**src/rtl/ysyx_23060229_xbar.sv**
```systemverilog
// ysyx_23060229_xbar
// AXI4 1-to-2 crossbar between the core's io_master port (s_*) and two
// downstream slaves: m0 (main memory window) and m1 (MMIO window).
// Addresses that hit neither window are answered internally with DECERR.
// The read and write paths are independent FSMs. Each path carries one
// transaction at a time.
//
// Handshake rule on every channel: a beat transfers on a rising clock edge
// where valid and ready are both 1. valid never waits for ready, and the
// payload holds steady while valid=1 and ready=0.
//
// Ports:
//   clock, reset               single clock, asynchronous active-low reset
//   s_ar*/s_r*/s_aw*/s_w*/s_b* upstream slave port (from the core)
//   m0_*/m1_*                  downstream master ports (memory / MMIO)
//   o_dbg_rstate/o_dbg_wstate  current read / write FSM state, for checkers
module ysyx_23060229_xbar #(
  parameter logic [31:0] M0_BASE = 32'h8000_0000,
  parameter logic [31:0] M0_MASK = 32'hF800_0000,
  parameter logic [31:0] M1_BASE = 32'h1000_0000,
  parameter logic [31:0] M1_MASK = 32'hF000_0000
) (
  input  logic        clock,
  input  logic        reset,
  // upstream AR / R
  input  logic        s_arvalid,
  output logic        s_arready,
  input  logic [31:0] s_araddr,
  input  logic [3:0]  s_arid,
  input  logic [7:0]  s_arlen,
  input  logic [2:0]  s_arsize,
  input  logic [1:0]  s_arburst,
  output logic        s_rvalid,
  input  logic        s_rready,
  output logic [31:0] s_rdata,
  output logic [1:0]  s_rresp,
  output logic        s_rlast,
  output logic [3:0]  s_rid,
  // upstream AW / W / B
  input  logic        s_awvalid,
  output logic        s_awready,
  input  logic [31:0] s_awaddr,
  input  logic [3:0]  s_awid,
  input  logic [7:0]  s_awlen,
  input  logic [2:0]  s_awsize,
  input  logic [1:0]  s_awburst,
  input  logic        s_wvalid,
  output logic        s_wready,
  input  logic [31:0] s_wdata,
  input  logic [3:0]  s_wstrb,
  input  logic        s_wlast,
  output logic        s_bvalid,
  input  logic        s_bready,
  output logic [1:0]  s_bresp,
  output logic [3:0]  s_bid,
  // downstream m0
  output logic        m0_arvalid,
  input  logic        m0_arready,
  output logic [31:0] m0_araddr,
  output logic [3:0]  m0_arid,
  output logic [7:0]  m0_arlen,
  output logic [2:0]  m0_arsize,
  output logic [1:0]  m0_arburst,
  input  logic        m0_rvalid,
  output logic        m0_rready,
  input  logic [31:0] m0_rdata,
  input  logic [1:0]  m0_rresp,
  input  logic        m0_rlast,
  input  logic [3:0]  m0_rid,
  output logic        m0_awvalid,
  input  logic        m0_awready,
  output logic [31:0] m0_awaddr,
  output logic [3:0]  m0_awid,
  output logic [7:0]  m0_awlen,
  output logic [2:0]  m0_awsize,
  output logic [1:0]  m0_awburst,
  output logic        m0_wvalid,
  input  logic        m0_wready,
  output logic [31:0] m0_wdata,
  output logic [3:0]  m0_wstrb,
  output logic        m0_wlast,
  input  logic        m0_bvalid,
  output logic        m0_bready,
  input  logic [1:0]  m0_bresp,
  input  logic [3:0]  m0_bid,
  // downstream m1
  output logic        m1_arvalid,
  input  logic        m1_arready,
  output logic [31:0] m1_araddr,
  output logic [3:0]  m1_arid,
  output logic [7:0]  m1_arlen,
  output logic [2:0]  m1_arsize,
  output logic [1:0]  m1_arburst,
  input  logic        m1_rvalid,
  output logic        m1_rready,
  input  logic [31:0] m1_rdata,
  input  logic [1:0]  m1_rresp,
  input  logic        m1_rlast,
  input  logic [3:0]  m1_rid,
  output logic        m1_awvalid,
  input  logic        m1_awready,
  output logic [31:0] m1_awaddr,
  output logic [3:0]  m1_awid,
  output logic [7:0]  m1_awlen,
  output logic [2:0]  m1_awsize,
  output logic [1:0]  m1_awburst,
  output logic        m1_wvalid,
  input  logic        m1_wready,
  output logic [31:0] m1_wdata,
  output logic [3:0]  m1_wstrb,
  output logic        m1_wlast,
  input  logic        m1_bvalid,
  output logic        m1_bready,
  input  logic [1:0]  m1_bresp,
  input  logic [3:0]  m1_bid,
  // debug
  output logic [1:0]  o_dbg_rstate,
  output logic [1:0]  o_dbg_wstate
);

  typedef enum logic [1:0] {T_M0 = 2'd0, T_M1 = 2'd1, T_ERR = 2'd2} tgt_e;
  typedef enum logic [1:0] {R_IDLE, R_ADDR, R_DATA, R_ERR} rstate_e;
  typedef enum logic [1:0] {W_IDLE, W_ADDR, W_DATA, W_RESP} wstate_e;

  // m0 wins when both windows match
  function automatic tgt_e decode(input logic [31:0] a);
    if ((a & M0_MASK) == M0_BASE)      return T_M0;
    else if ((a & M1_MASK) == M1_BASE) return T_M1;
    else                               return T_ERR;
  endfunction

  // ---------------- read path ----------------
  rstate_e     r_rstate;
  tgt_e        r_rtgt;
  logic        r_arready;
  logic [31:0] r_raddr;
  logic [3:0]  r_rid;
  logic [7:0]  r_rlen;
  logic [2:0]  r_rsize;
  logic [1:0]  r_rburst;
  logic [7:0]  r_rbeat;
  tgt_e        w_ar_tgt;
  logic        w_m_arready;

  assign w_ar_tgt    = decode(s_araddr);
  assign w_m_arready = (r_rtgt == T_M0) ? m0_arready : m1_arready;

  always_ff @(posedge clock or negedge reset) begin
    if (!reset) begin
      r_rstate  <= R_IDLE;
      r_rtgt    <= T_M0;
      r_arready <= 1'b0;
      r_raddr   <= '0;
      r_rid     <= '0;
      r_rlen    <= '0;
      r_rsize   <= '0;
      r_rburst  <= '0;
      r_rbeat   <= '0;
    end else begin
      case (r_rstate)
        R_IDLE: begin
          if (s_arvalid && r_arready) begin
            r_raddr   <= s_araddr;
            r_rid     <= s_arid;
            r_rlen    <= s_arlen;
            r_rsize   <= s_arsize;
            r_rburst  <= s_arburst;
            r_rtgt    <= w_ar_tgt;
            r_rbeat   <= '0;
            r_arready <= 1'b0;
            r_rstate  <= (w_ar_tgt == T_ERR) ? R_ERR : R_ADDR;
          end else begin
            // first edge after reset release raises arready
            r_arready <= 1'b1;
          end
        end
        R_ADDR: begin
          if (w_m_arready) r_rstate <= R_DATA;
        end
        R_DATA: begin
          if (s_rvalid && s_rready && s_rlast) begin
            r_rstate  <= R_IDLE;
            r_arready <= 1'b1;
          end
        end
        R_ERR: begin
          if (s_rready) begin
            if (r_rbeat == r_rlen) begin
              r_rstate  <= R_IDLE;
              r_arready <= 1'b1;
              r_rbeat   <= '0;
            end else begin
              r_rbeat <= r_rbeat + 8'd1;
            end
          end
        end
        default: r_rstate <= R_IDLE;
      endcase
    end
  end

  assign s_arready  = r_arready;
  assign m0_arvalid = (r_rstate == R_ADDR) && (r_rtgt == T_M0);
  assign m1_arvalid = (r_rstate == R_ADDR) && (r_rtgt == T_M1);
  assign m0_araddr  = r_raddr;
  assign m0_arid    = r_rid;
  assign m0_arlen   = r_rlen;
  assign m0_arsize  = r_rsize;
  assign m0_arburst = r_rburst;
  assign m1_araddr  = r_raddr;
  assign m1_arid    = r_rid;
  assign m1_arlen   = r_rlen;
  assign m1_arsize  = r_rsize;
  assign m1_arburst = r_rburst;

  always_comb begin
    s_rvalid  = 1'b0;
    s_rdata   = '0;
    s_rresp   = '0;
    s_rlast   = 1'b0;
    s_rid     = '0;
    m0_rready = 1'b0;
    m1_rready = 1'b0;
    if (r_rstate == R_DATA) begin
      if (r_rtgt == T_M0) begin
        s_rvalid  = m0_rvalid;
        s_rdata   = m0_rdata;
        s_rresp   = m0_rresp;
        s_rlast   = m0_rlast;
        s_rid     = m0_rid;
        m0_rready = s_rready;
      end else if (r_rtgt == T_M1) begin
        s_rvalid  = m1_rvalid;
        s_rdata   = m1_rdata;
        s_rresp   = m1_rresp;
        s_rlast   = m1_rlast;
        s_rid     = m1_rid;
        m1_rready = s_rready;
      end
    end else if (r_rstate == R_ERR) begin
      s_rvalid = 1'b1;
      s_rresp  = 2'b11;
      s_rid    = r_rid;
      s_rlast  = (r_rbeat == r_rlen);
    end
  end

  // ---------------- write path ----------------
  wstate_e     r_wstate;
  tgt_e        r_wtgt;
  logic        r_awready;
  logic [31:0] r_waddr;
  logic [3:0]  r_wid;
  logic [7:0]  r_wlen;
  logic [2:0]  r_wsize;
  logic [1:0]  r_wburst;
  tgt_e        w_aw_tgt;
  logic        w_m_awready;

  assign w_aw_tgt    = decode(s_awaddr);
  assign w_m_awready = (r_wtgt == T_M0) ? m0_awready : m1_awready;

  always_ff @(posedge clock or negedge reset) begin
    if (!reset) begin
      r_wstate  <= W_IDLE;
      r_wtgt    <= T_M0;
      r_awready <= 1'b0;
      r_waddr   <= '0;
      r_wid     <= '0;
      r_wlen    <= '0;
      r_wsize   <= '0;
      r_wburst  <= '0;
    end else begin
      case (r_wstate)
        W_IDLE: begin
          if (s_awvalid && r_awready) begin
            r_waddr   <= s_awaddr;
            r_wid     <= s_awid;
            r_wlen    <= s_awlen;
            r_wsize   <= s_awsize;
            r_wburst  <= s_awburst;
            r_wtgt    <= w_aw_tgt;
            r_awready <= 1'b0;
            // DECERR skips the downstream address phase
            r_wstate  <= (w_aw_tgt == T_ERR) ? W_DATA : W_ADDR;
          end else begin
            r_awready <= 1'b1;
          end
        end
        W_ADDR: begin
          if (w_m_awready) r_wstate <= W_DATA;
        end
        W_DATA: begin
          // wlast alone ends the data phase; beats are not counted
          if (s_wvalid && s_wready && s_wlast) r_wstate <= W_RESP;
        end
        W_RESP: begin
          if (s_bvalid && s_bready) begin
            r_wstate  <= W_IDLE;
            r_awready <= 1'b1;
          end
        end
        default: r_wstate <= W_IDLE;
      endcase
    end
  end

  assign s_awready  = r_awready;
  assign m0_awvalid = (r_wstate == W_ADDR) && (r_wtgt == T_M0);
  assign m1_awvalid = (r_wstate == W_ADDR) && (r_wtgt == T_M1);
  assign m0_awaddr  = r_waddr;
  assign m0_awid    = r_wid;
  assign m0_awlen   = r_wlen;
  assign m0_awsize  = r_wsize;
  assign m0_awburst = r_wburst;
  assign m1_awaddr  = r_waddr;
  assign m1_awid    = r_wid;
  assign m1_awlen   = r_wlen;
  assign m1_awsize  = r_wsize;
  assign m1_awburst = r_wburst;

  always_comb begin
    s_wready  = 1'b0;
    m0_wvalid = 1'b0;
    m0_wdata  = '0;
    m0_wstrb  = '0;
    m0_wlast  = 1'b0;
    m1_wvalid = 1'b0;
    m1_wdata  = '0;
    m1_wstrb  = '0;
    m1_wlast  = 1'b0;
    s_bvalid  = 1'b0;
    s_bresp   = '0;
    s_bid     = '0;
    m0_bready = 1'b0;
    m1_bready = 1'b0;
    if (r_wstate == W_DATA) begin
      case (r_wtgt)
        T_M0: begin
          m0_wvalid = s_wvalid;
          m0_wdata  = s_wdata;
          m0_wstrb  = s_wstrb;
          m0_wlast  = s_wlast;
          s_wready  = m0_wready;
        end
        T_M1: begin
          m1_wvalid = s_wvalid;
          m1_wdata  = s_wdata;
          m1_wstrb  = s_wstrb;
          m1_wlast  = s_wlast;
          s_wready  = m1_wready;
        end
        default: s_wready = 1'b1;  // DECERR sinks the data
      endcase
    end else if (r_wstate == W_RESP) begin
      case (r_wtgt)
        T_M0: begin
          s_bvalid  = m0_bvalid;
          s_bresp   = m0_bresp;
          s_bid     = m0_bid;
          m0_bready = s_bready;
        end
        T_M1: begin
          s_bvalid  = m1_bvalid;
          s_bresp   = m1_bresp;
          s_bid     = m1_bid;
          m1_bready = s_bready;
        end
        default: begin
          s_bvalid = 1'b1;
          s_bresp  = 2'b11;
          s_bid    = r_wid;
        end
      endcase
    end
  end

  assign o_dbg_rstate = r_rstate;
  assign o_dbg_wstate = r_wstate;

endmodule

```
**config.mk**
```make
export PLATFORM = ihp-sg13g2
export DESIGN_NAME = ysyx_23060229_xbar
export DESIGN_NICKNAME = d
export VERILOG_FILES = /design/src/rtl/ysyx_23060229_xbar.sv
export SDC_FILE = /design/constraint.sdc
export NUM_CORES = 1
export LEC_CHECK = 0
export BUFFER_PORTS_ARGS = -buffer_cell sg13g2_buf_2
export CORE_MARGIN = 20
export CORE_UTILIZATION = 40
export CTS_BUF_LIST = sg13g2_buf_16
export CTS_CLUSTER_DIAMETER = 40
export DETAILED_ROUTE_END_ITERATION = 10
export PLACE_DENSITY = 0.81
export SLEW_MARGIN = 20
export SYNTH_ARGS = -nofsm -noshare
export SYNTH_HDL_FRONTEND = slang
export SYNTH_SLANG_ARGS = --single-unit
```
**constraint.sdc**
```tcl
create_clock -name clock -period 2.85 [get_ports clock]
set_clock_uncertainty 0.15 [all_clocks]
set_input_delay 0 -clock clock [delete_from_list [all_inputs] [get_ports clock]]
set_output_delay 0 -clock clock [all_outputs]
set_load 0.01 [all_outputs]
```
Word level (Yosys, flattened, before mapping)
Cells that the tools add are included.
- logic and storage cells: 155
- output and inout port bits: 334
- bits in registers: 116
- reduce and logical (&&, ||, !) cells: 25
- add/sub/neg operators: 1
- eq/ne operators: 24
- muxes and demuxes: 88
- operators by type and width (kind ; count):
    32-bit two-way mux ; 7
    2-bit two-way mux ; 21
    4-bit two-way mux ; 10
    1-bit two-way mux ; 38
    8-bit two-way mux ; 3
    2-bit != test (second input constant) ; 9
    2-bit case mux with 4 select lines ; 2
    8-bit case mux with 2 select lines ; 1
    2-bit equality test (second input constant) ; 6
    1-bit logical AND ; 11
    5-bit equality test (second input constant) ; 2
    8-bit by 1-bit adder with 8-bit output (second input constant) ; 1
    2-bit by 1-bit equality test with 1-bit output (second input constant) ; 4
    4-bit by 1-bit equality test with 1-bit output (second input constant) ; 2
    8-bit equality test ; 1
    2-bit zero test ; 4
    4-bit case mux with 2 select lines ; 1
    4-bit AND reduction ; 2
    1-bit case mux with 2 select lines ; 3
    2-bit AND reduction ; 3
    5-bit AND reduction ; 1
    2-bit case mux with 2 select lines ; 1
    2-bit nonzero test ; 2
    1-bit case mux with 3 select lines ; 1
    other kinds (2) ; 2

Depth between registers and ports, before layout
Gate-level depths: netlist of the first run.
- depth after elaboration: 8
- mapped depth: 7
- gate-level depth less buffers: 5

Least setup slack after synthesis of the first run
OpenSTA, ideal clock, no wires.
- path type: register -> register
- from: register r_rstate[0], in the netlist o_dbg_rstate[0]
- to: register r_rlen[0], in the netlist m0_arlen[0]
- arrival: 0.941 ns
- period minus slack after synthesis: 1.213 ns
- stages on the path, launching flop included: 8
- library setup time: 0.122 ns
- setup slack: 1.637 ns
- cells stage by stage: dfrbpq_1 buf_2 nor2_1 and2_1 buf_1 buf_8 buf_4 mux2_1
- word-level cells in the longest chain between the ends: 2
- ends and longest elaborated chain (item ; line ; source):
    start, declared ; 133 ; rstate_e r_rstate;
    start signal, assigned ; 171 ; r_rstate <= (w_ar_tgt == T_ERR) ? R_ERR : R_ADDR;
    2-bit zero test ; 160 ; case (r_rstate)
    2-bit AND reduction (no source line) ; -- ;
    end signal, assigned ; 165 ; r_rlen <= s_arlen;
    end, declared ; 138 ; logic [7:0] r_rlen;
Every way passes these cells.
A chain may end at the register's enable or synchronous reset.

Worst setup path in the final report of the first run
- from: register r_wtgt[1]
- to: output m1_wdata[4]
- word-level cells in the longest chain between the ends: 3
- ends and longest elaborated chain (item ; line ; source):
    start, declared ; 250 ; tgt_e r_wtgt;
    start signal, assigned ; 282 ; r_wtgt <= w_aw_tgt;
    2-bit by 1-bit equality test with 1-bit output ; 338 ; case (r_wtgt)
    32-bit two-way mux ; 338 ;
    32-bit two-way mux ; 337 ; if (r_wstate == W_DATA) begin
    end, declared ; 109 ; output logic [31:0] m1_wdata,
Every way passes these cells.

==> metrics.md, run 1 <==
| Metric | Value |
|---|---|
| Status | finished, violations left |
| Failing checks | fanout limit |
| All-Layer GR Usage | 13.63% |
| Most common cell after layout, fill and taps aside | buf_2 |
| Leakage | 799.4 nW |
| Most frequent cells in the layout | buf_2 (575), and2_1 (121), dfrbpq_1 (116) |
| Crit Path Class | flop to output pin |
| Fill count | 1223 |
| Root Buffer | buf_16 |
| Mapped cell area | 0.01211 mm^2 |
| Total grt overflow | 0 |
| Hold depth | 3 |
| Max-fanout violation count | 1 |
| PwrDens | 527.1 mW/mm^2 |
| Core area | 0.02956 mm^2 |
| Final period util | 71.43% |
| Critical Path End Type | output pin |
| Critical path fanouts, max | 8 |
| Drt pass-1 iters | 5 |
| IO Pins | 576 |
| Area after DPL | 0.01661 mm^2 |
| I/O Buffers | 575 |
| CTS tree | built |
| Total CTS buffers | 49 |
| Maxcap violations | 0 |
| Setup-failing EPs final | 0 |
| Reg2Reg Capture Point | m0_arsize[1] |
| Via Count | 7866 |
| Syn_area_per_cell | 16.52 um^2 |
| Maximum clock insertion buffer count | 3 |
| Synth Register Bits | 116 |
| Minimum clock period | 2.036 ns |
| Initial DRC count | 552 |
| Chip width | 214.0 um |
| Ys Warns | 1 |
| Final setup TNS | 0 ns |
| Tightest Pin Transition | 0.2757 ns |
| Syn Inst Count | 733 |
| Worst-path cell chain | buf_1 -> inv_2 -> nand2_1 -> nor2_1 -> buf_1 -> buf_1 -> buf_1 -> and2_1 -> buf_2 |
| Final Max Slew Viols | 0 |
| Die area | 0.04579 mm^2 |
| Setup Buffers After CTS | 0 |
| Hold Path Origin | s_wdata[24] |
| N_taps | 0 |
| CP arrival | 1.89 ns |
| Drt total wl | 49460 um |
| Most used cell, CP | buf_1 |
| Internal reg-to-reg setup slack | 1.26 ns |
| R2R cell count | 5 |
| DR WL/cell | 35.25 um |
| RSZ-0062 raised after global routing | no |
| Slew HR | 89.00% |
| Detailed Place HPWL | 37650 um |
| Global-route wire length before repair | 67730 um |
| Mapped Nets | 975 |
| Fin cells | 1403 |
| Initial antenna violation count | 0 |
| Total power | 10.91 mW |
| Vias in the first global route | 7898 |
| CP startpoint kind | flop |
| Hold EP | m1_wdata[24] |
| Layout cell share with drive strength beyond 1 | 44.90% |
| # diodes | 0 |
| Critical Path RT | 2.70 ns |
| CTS resizes | 0 |
| Post-synthesis sequential area ratio | 46.93% |
| Worst-Skew Late Latency | 0.28 ns |
| CTS HTree Levels | 5 |
| Chip height | 214.0 um |
| Number of remaining DRC errors | 0 |
| RR Startpoint | s_arready |
| Peak Freq | 491.2 MHz |
| Hold-fix buffers, CTS | 110 |
| Vias per cell | 5.607 |
| Worst-path clk slew | 0.02 ns |
| Initial Util | 40.97% |
| # nets final | 1635 |
| Clk sink count | 116 |
| Row count | 45 |
| Crit path largest cell delay | 0.26 ns |
| Unique masters post-synth | 32 |
| Largest net degree at the start of global routing | 17 |
| Routed Antenna Nets | 0 |
| Hold WC Path Type | primary input to output pin |
| Worst path slowest cell | nor2_1 |
| VDD IR max | 10.84 mV |
| Layout Cell Area excl Fill | 0.02069 mm^2 |
| Fin. Hold Viols | 0 |
| Synth-to-layout area growth | 70.86% |
| # placed instances | 1232 |
| RePlAce Congestion | 0.7484 |
==> report_power, final <==
group,internal (mW),switching (mW)
logic,1.88,1.90
registers,3.29,0.544
clock network,2.50,0.798
total,7.67,3.24
==> metal layers <==
layer / vias up / routed length, um / track usage (%)
Metal3: 352 / 23350 / 22.23
Metal1: 3753 / - / -
Metal4: 10 / 2632 / 1.150
Metal2: 3751 / 23390 / 32.33
Metal5: - / 88 / 0
==> metrics by stage <==
stage | utilization, % | hold slack (ns) | worst slack (ns)
floorplan | - | -0.07929 | 1.637
global placement | 56.18 | 0.03856 | 1.298
detailed placement | 56.18 | 0.04042 | 1.231
CTS | 70.00 | 0.04039 | 0.9439
global route | 70.00 | 0.05811 | 0.7032
finish | 70.00 | 0.05207 | 0.8143
==> cell type report <==
class                           count  area (um^2)  share of cell area [%]
Clock buffer                       49         2223                   10.74
Clock inverter                     12        65.32                  0.3157
Inverter                           13        72.58                  0.3508
Multi-Input combinational cell    458         5126                   24.77
Sequential cell                   116         5683                   27.47
Timing Repair Buffer              755         7521                   36.35
==> cells by family after synthesis <==
group / after synthesis / synth area share, %
DFF: 116 / 46.93
muxes: 108 / 16.18
and+or+nand+nor: 250 / 18.03
AOI/OAI and AO/OA: 92 / 7.159
xor gates and xnor gates: 8 / 0.9590
buffers and inverters: 159 / 10.74
==> worst max-delay path, delay by kind of cell, from the launching register on <==
kind	cells	cell delay, ns
buffers and inverters	6	0.90
AND/OR/NAND/NOR	3	0.52
flip-flops	1	0.18
==> state kept, by name (all words and copies together), names as in the netlist, 3 cells and up <==
name,cells
m0_arid,4
m0_awsize,3
m0_awaddr,32
m0_arsize,3
m0_arlen,8
m0_araddr,32
m0_awid,4
r_rbeat,8
m0_awlen,8
==> worst max-delay path by stage <==
stage	start	end	slack, ns	depth (start not counted)
floorplan	o_dbg_rstate[0]	m0_arlen[0]	1.64	7
global placement	o_dbg_rstate[1]	m0_arlen[2]	1.30	5
detailed placement	o_dbg_rstate[1]	m0_arlen[2]	1.23	5
CTS	r_wtgt[1]	m1_wdata[29]	0.94	9
global route	r_wtgt[1]	m1_wdata[26]	0.70	9
finish	r_wtgt[1]	m1_wdata[4]	0.81	9
==> Yosys cell counts (all sizes together) <==
cell,count,share of area [%]
nand3b,1,0.10
mux2,108,16
dfrbpq,116,47
nand2,34,2.1
or3,1,0.10
and2,121,9.1
and4,1,0.12
nor4,3,0.45
or4,1,0.12
or2,1,0.075
and3,2,0.21
nor2,48,2.9
nor3,6,0.45
nand4,4,0.36
nand3,6,0.45
buf,146,10
nand2b,16,1.2
a21oi,56,4.3
o21ai,25,1.9
a22oi,10,0.90
xor2,8,0.96
inv,13,0.60
nor2b,5,0.37
a21o,1,0.10
Note: power is estimated with default switching activity, not from simulation.
==> run 2: changes to the inputs <==
--- a/config.mk
+++ b/config.mk
@@ -7,11 +7,11 @@
 export LEC_CHECK = 0
 export BUFFER_PORTS_ARGS = -buffer_cell sg13g2_buf_2
 export CORE_MARGIN = 20
-export CORE_UTILIZATION = 40
+export CORE_UTILIZATION = 39
 export CTS_BUF_LIST = sg13g2_buf_16
 export CTS_CLUSTER_DIAMETER = 40
 export DETAILED_ROUTE_END_ITERATION = 10
-export PLACE_DENSITY = 0.81
+export PLACE_DENSITY = 0.83
 export SLEW_MARGIN = 20
 export SYNTH_ARGS = -nofsm -noshare
 export SYNTH_HDL_FRONTEND = slang
==> constraint.sdc (replaced) <==
create_clock -name clock -period 1.8 [get_ports clock]
set_clock_uncertainty 0.15 [all_clocks]
set_input_delay 0 -clock clock [delete_from_list [all_inputs] [get_ports clock]]
set_output_delay 0 -clock clock [all_outputs]
set_load 0.01 [all_outputs]
==> run 2 against run 1 <==
Against the previous run:
- the flow still finishes with violations (fanout limit)
- clock power grew 59%
- setup slack got worse by 0.69 ns
- critical path depth shrank 2
- final cell count up 0.29%
- power rose by 60%
- global-route usage is 0.30 points higher
- sequential power rose by 58%
- die area is 2.1% higher
- largest cell class unchanged
- highest routed layer unchanged
==> metrics.md, run 2 (synthesized netlist as in run 1, its figures left out) <==
| Metric | Value |
|---|---|
| Status | finished, violations left |
| Failing checks | fanout limit |
| VDD IR max | 10.49 mV |
| Minimum clock period | 1.676 ns |
| Max-fanout violation count | 1 |
| Wl on Metal2 | 25560 um |
| Core area | 0.02988 mm^2 |
| Crit path largest cell delay | 0.23 ns |
| # placed instances | 1235 |
| Maxcap violations | 0 |
| DR WL/cell | 36.16 um |
| Critical path fanouts, max | 8 |
| I/O Buffers | 575 |
| RePlAce Congestion | 0.7153 |
| PwrDens | 838.9 mW/mm^2 |
| Root Buffer | buf_16 |
| Global-route wire length before repair | 71140 um |
| Setup-failing EPs final | 0 |
| Number of remaining DRC errors | 0 |
| Fill count | 1214 |
| Multi-input gate area | 0.005137 mm^2 |
| Largest net degree at the start of global routing | 17 |
| Synth-to-layout area growth | 71.82% |
| Worst-path cell chain | buf_1 -> nand2_1 -> nor2_2 -> buf_1 -> buf_1 -> and2_1 -> buf_2 |
| Drt total wl | 50870 um |
| Initial antenna violation count | 0 |
| Crit Path Class | flop to output pin |
| Final period util | 93.13% |
| Worst-Skew Late Latency | 0.28 ns |
| Drt pass-1 iters | 5 |
| Most used cell, CP | buf_1 |
| Fin Hold WS | 0.05375 ns |
| Final setup TNS | 0 ns |
| N_taps | 0 |
| Initial DRC count | 585 |
| RSZ-0062 raised after global routing | no |
| Critical Path End Type | output pin |
| Chip height | 216.2 um |
| Fin. Hold Viols | 0 |
| Most common cell after layout, fill and taps aside | buf_2 |
| Clk sink count | 116 |
| Final Max Slew Viols | 0 |
| CTS HTree Levels | 5 |
| Routed Antenna Nets | 0 |
| Vias in the first global route | 7969 |
| Critical Path RT | 1.65 ns |
| Worst-path clk slew | 0.02 ns |
| Final worst setup slack | 0.1237 ns |
| CP startpoint kind | flop |
| Slew HR | 88.92% |
| Metal4 routed WL | 3210 um |
| Initial Util | 40.52% |
| Area after DPL | 0.01669 mm^2 |
| Routed Metal3 length | 21970 um |
| Row count | 45 |
| Flip-flop and latch area | 0.005683 mm^2 |
| Hold WC Path Type | primary input to output pin |
| Most frequent cells in the layout | buf_2 (586), and2_1 (121), dfrbpq_1 (116) |
| All-Layer GR Usage | 13.92% |
| IO Pins | 576 |
| Vias per cell | 5.652 |
| Dpl ws | 0.4178 ns |
| CTS tree | built |
| Worst path slowest cell | dfrbpq_1 |
| CP arrival | 1.53 ns |
| Chip width | 216.2 um |
| Peak Freq | 596.5 MHz |
| Total CTS buffers | 49 |
| Detailed Place HPWL | 36400 um |
| Layout Cell Area excl Fill | 0.02081 mm^2 |
| Die area | 0.04675 mm^2 |
| # diodes | 0 |
| Layout cell share with drive strength beyond 1 | 46.06% |
| Tightest Pin Transition | 0.2779 ns |
| Total grt overflow | 0 |
| Leakage | 824.7 nW |
| Maximum clock insertion buffer count | 3 |
| Via Count | 7952 |
| # nets final | 1639 |
| Fin cells | 1407 |
-- run 2: layout make-up --
type | count | area share (%)
clock buffer | 49 | 10.68
sequential | 116 | 27.31
inverter | 13 | 0.3488
multi-input combinational | 458 | 24.69
timing repair buffer | 759 | 36.65
clock inverter | 12 | 0.3139
-- run 2: worst paths after layout --
path | startpoint | end | slack [ns] | cells after the start
max | o_dbg_wstate[1] | m1_wdata[2] | 0.12 | 7
min | s_wdata[10] | m1_wdata[10] | 0.05 | 3
max reg2reg | r_wtgt[0] | s_awready | 0.22 | 6
min reg2reg | m0_araddr[29] | m0_araddr[29] | 0.18 | 1
max in group asynchronous | reset | m0_awburst[0] | 0.55 | 5
min in group asynchronous | reset | m0_araddr[26] | 0.18 | 2
-- run 2: what timing repair did --
| item | in CTS | in global routing |
|---|---|---|
| gates resized for setup | 0 | 5 |
| endpoints found under the setup margin | 0 | 44 |
| hold buffers | 111 | 0 |
| endpoints found under the hold margin | 124 | 0 |
| setup buffers | 0 | 0 |
-- run 2: through the flow --
| stage | util [%] | total power, mW |
|---|---|---|
| 2_1_floorplan | - | 8.956 |
| 3_3_place_gp | 55.85 | 11.58 |
| 3_5_place_dp | 55.85 | 11.69 |
| 4_1_cts | 69.58 | 17.12 |
| 5_1_grt | 69.62 | 18.13 |
| 6_report | 69.62 | 17.45 |
-- run 2: critical path, delay by kind of cell, from the launching register on --
kind | cells | cell delay [ns]
and+or+nand+nor | 3 | 0.44
DFF | 1 | 0.23
buffers and inverters | 4 | 0.57
-- run 2: layer usage --
layer   track usage, %  up-vias  part of all wire, %
Metal4           1.223       12                  6.3
Metal1               -     3764                    -
Metal2           35.05     3801                   50
Metal3           21.08      375                   43
Metal5         0.03672        -                 0.26
-- run 2: power by group --
group	switching (mW)	internal [mW]
Combinational	3.10	3.02
Sequential	0.871	5.21
Clock	1.30	3.96
==> run 3: changes to the inputs <==
--- a/config.mk
+++ b/config.mk
@@ -7,11 +7,12 @@
 export LEC_CHECK = 0
 export BUFFER_PORTS_ARGS = -buffer_cell sg13g2_buf_2
 export CORE_MARGIN = 20
-export CORE_UTILIZATION = 39
+export CORE_UTILIZATION = 40
 export CTS_BUF_LIST = sg13g2_buf_16
 export CTS_CLUSTER_DIAMETER = 40
 export DETAILED_ROUTE_END_ITERATION = 10
-export PLACE_DENSITY = 0.83
+export PLACE_DENSITY = 0.81
+export RECOVER_POWER = 100
 export SLEW_MARGIN = 20
 export SYNTH_ARGS = -nofsm -noshare
 export SYNTH_HDL_FRONTEND = slang
==> constraint.sdc (replaced) <==
create_clock -name clock -period 2.1 [get_ports clock]
set_clock_uncertainty 0.15 [all_clocks]
set_input_delay 0 -clock clock [delete_from_list [all_inputs] [get_ports clock]]
set_output_delay 0 -clock clock [all_outputs]
set_load 0.01 [all_outputs]
==> run 3 against run 2 <==
Against the previous run:
- the flow still finishes with violations (fanout limit)
- critical path type is now flop to flop
- power shrank 18%
- register-to-register slack about the same
- worst hold slack got worse by 0.00075 ns
- critical path depth increased by 1
- via count shrank 0.70%
- count of clock-buffer cells in the layout unchanged
- first-iteration DRC count is 9.7% lower
- global-route usage is 0.10 points lower
- largest cell class unchanged
- die area is 2.0% lower
- core utilization decreased by 1.4 points
==> metrics.md, run 3 (synthesized netlist as in run 1, its figures left out) <==
| Metric | Value |
|---|---|
| Fin cells | 1413 |
| Synth-to-layout area growth | 66.42% |
| Clk network pwr share | 31.3% |
| Int Power | 9.950 mW |
| Final Max Slew Viols | 0 |
| RSZ-0062 raised after global routing | no |
| Worst-Skew Late Latency | 0.28 ns |
| Failing checks | fanout limit |
| Chip height | 214.0 um |
| Most common cell after layout, fill and taps aside | buf_1 |
| Max-fanout violation count | 1 |
| All-Layer GR Usage | 13.82% |
| Crit path largest cell delay | 0.39 ns |
| Logic gate share of total power | 32.6% |
| Via Count | 7896 |
| Total grt overflow | 0 |
| Core area | 0.02956 mm^2 |
| Area after DPL | 0.01668 mm^2 |
| Routed Antenna Nets | 0 |
| Setup-failing EPs final | 0 |
| Worst-path cell chain | buf_1 -> nand2b_1 -> o21ai_1 -> a21oi_1 -> a22oi_1 -> dlygate4sd3_1 -> a21oi_1 -> dlygate4sd3_1 |
| Sw Ratio | 30.29% |
| VDD IR max | 8.091 mV |
| Critical path fanouts, max | 8 |
| PwrDens | 708.3 mW/mm^2 |
| Row count | 45 |
| Psw | 4.323 mW |
| CTS resizes | 0 |
| Critical Path End Type | flop |
| Vias per cell | 5.588 |
| I/O Buffers | 575 |
| Vias in the first global route | 8020 |
| Internal reg-to-reg setup slack | 0.23 ns |
| Fin. Hold Viols | 0 |
| Chip width | 214.0 um |
| Drt total wl | 49910 um |
| IO Pins | 576 |
| Critical Path RT | 2.10 ns |
| Sequential power share | 36.0% |
| Most frequent cells in the layout | buf_1 (409), buf_2 (244), and2_1 (121) |
| Setup Buffers After CTS | 0 |
| Tightest Pin Transition | 0.4261 ns |
| Fill count | 1469 |
| DR WL/cell | 35.32 um |
| Die area | 0.04579 mm^2 |
| RePlAce Congestion | 0.7496 |
| Hold WC Path Type | primary input to flop |
| Minimum clock period | 1.865 ns |
| Leakage | 776.7 nW |
| N_taps | 0 |
| Crit Path Class | flop to flop |
| Layout cell share with drive strength beyond 1 | 20.81% |
| Final period util | 88.81% |
| Worst path slowest cell | dlygate4sd3_1 |
| Slew HR | 83.01% |
| Maxcap violations | 0 |
| Layout Cell Area excl Fill | 0.02015 mm^2 |
| CTS tree | built |
| # placed instances | 1240 |
| Final worst setup slack | 0.2349 ns |
| Initial antenna violation count | 0 |
| Hold-fix buffers, CTS | 112 |
| CP startpoint kind | flop |
| Clk sink count | 116 |
| Global-route wire length before repair | 68770 um |
| Initial Util | 40.97% |
| Status | finished, violations left |
| CP arrival | 1.87 ns |
| Detailed Place HPWL | 37510 um |
| Root Buffer | buf_16 |
| # diodes | 0 |
| CTS HTree Levels | 5 |
| Peak Freq | 536.2 MHz |
| Initial DRC count | 528 |
| Maximum clock insertion buffer count | 3 |
| Largest net degree at the start of global routing | 17 |
| Total CTS buffers | 49 |
| Dpl ws | 0.6730 ns |
| Worst-path clk slew | 0.02 ns |
| Number of remaining DRC errors | 0 |
| # nets final | 1645 |
| Final setup TNS | 0 ns |
| Total power | 14.27 mW |
| Drt pass-1 iters | 5 |
==> run 3: worst paths after layout <==
check                           startpoint  cells past startpoint               to
min in group asynchronous            reset                      2     m0_awaddr[3]
worst max-delay path             r_wtgt[0]                      8  o_dbg_wstate[0]
max in group asynchronous            reset                      5      m0_arlen[0]
worst min register to register   r_wtgt[1]                      2        r_wtgt[1]
worst min-delay path             m1_rvalid                      6        s_arready
worst max register to register   r_wtgt[0]                      8  o_dbg_wstate[0]
==> run 3: critical path: cells and delay by family (launching register included) <==
family | cells | cell delay (ns)
buffers and inverters | 3 | 0.96
AND/OR/NAND/NOR | 1 | 0.11
AO/OA/AOI/OAI | 4 | 0.35
flip-flops | 1 | 0.18
==> run 3: per-layer routing <==
layer	track usage (%)	vias up	wire, um
Metal3	22.01	365	23300
Metal5	0.03067	-	132
Metal4	1.257	14	2755
Metal1	-	3783	-
Metal2	33.37	3734	23720
==> run 3: power by group through the flow <==
stage                     logic (mW)  registers [mW]  clock network, mW
after floorplan                 2.61            5.07                  0
after global placement          4.78            5.13                  0
after detailed placement        4.86            5.15                  0
after CTS                       5.05            5.14               4.49
after global routing            5.03            5.25               4.62
final                           4.66            5.14               4.47
==> run 3: layout make-up <==
type	instances	area, um^2	share of cell area (%)
clock buffers	49	2223	11.03
clock inverters	12	65.32	0.3241
inverters	13	70.76	0.3511
multi-input cells	458	5100	25.31
flip-flops and latches	116	5683	28.20
repair buffers	765	7011	34.79
==> run 3: through the flow <==
step           hold slack [ns]  util [%]
2_1_floorplan         -0.07929         -
6_report               0.05300     68.18
3_3_place_gp           0.03892     56.42
3_5_place_dp           0.03961     56.42
4_1_cts                0.03181     70.35
5_1_grt                0.07415     68.18
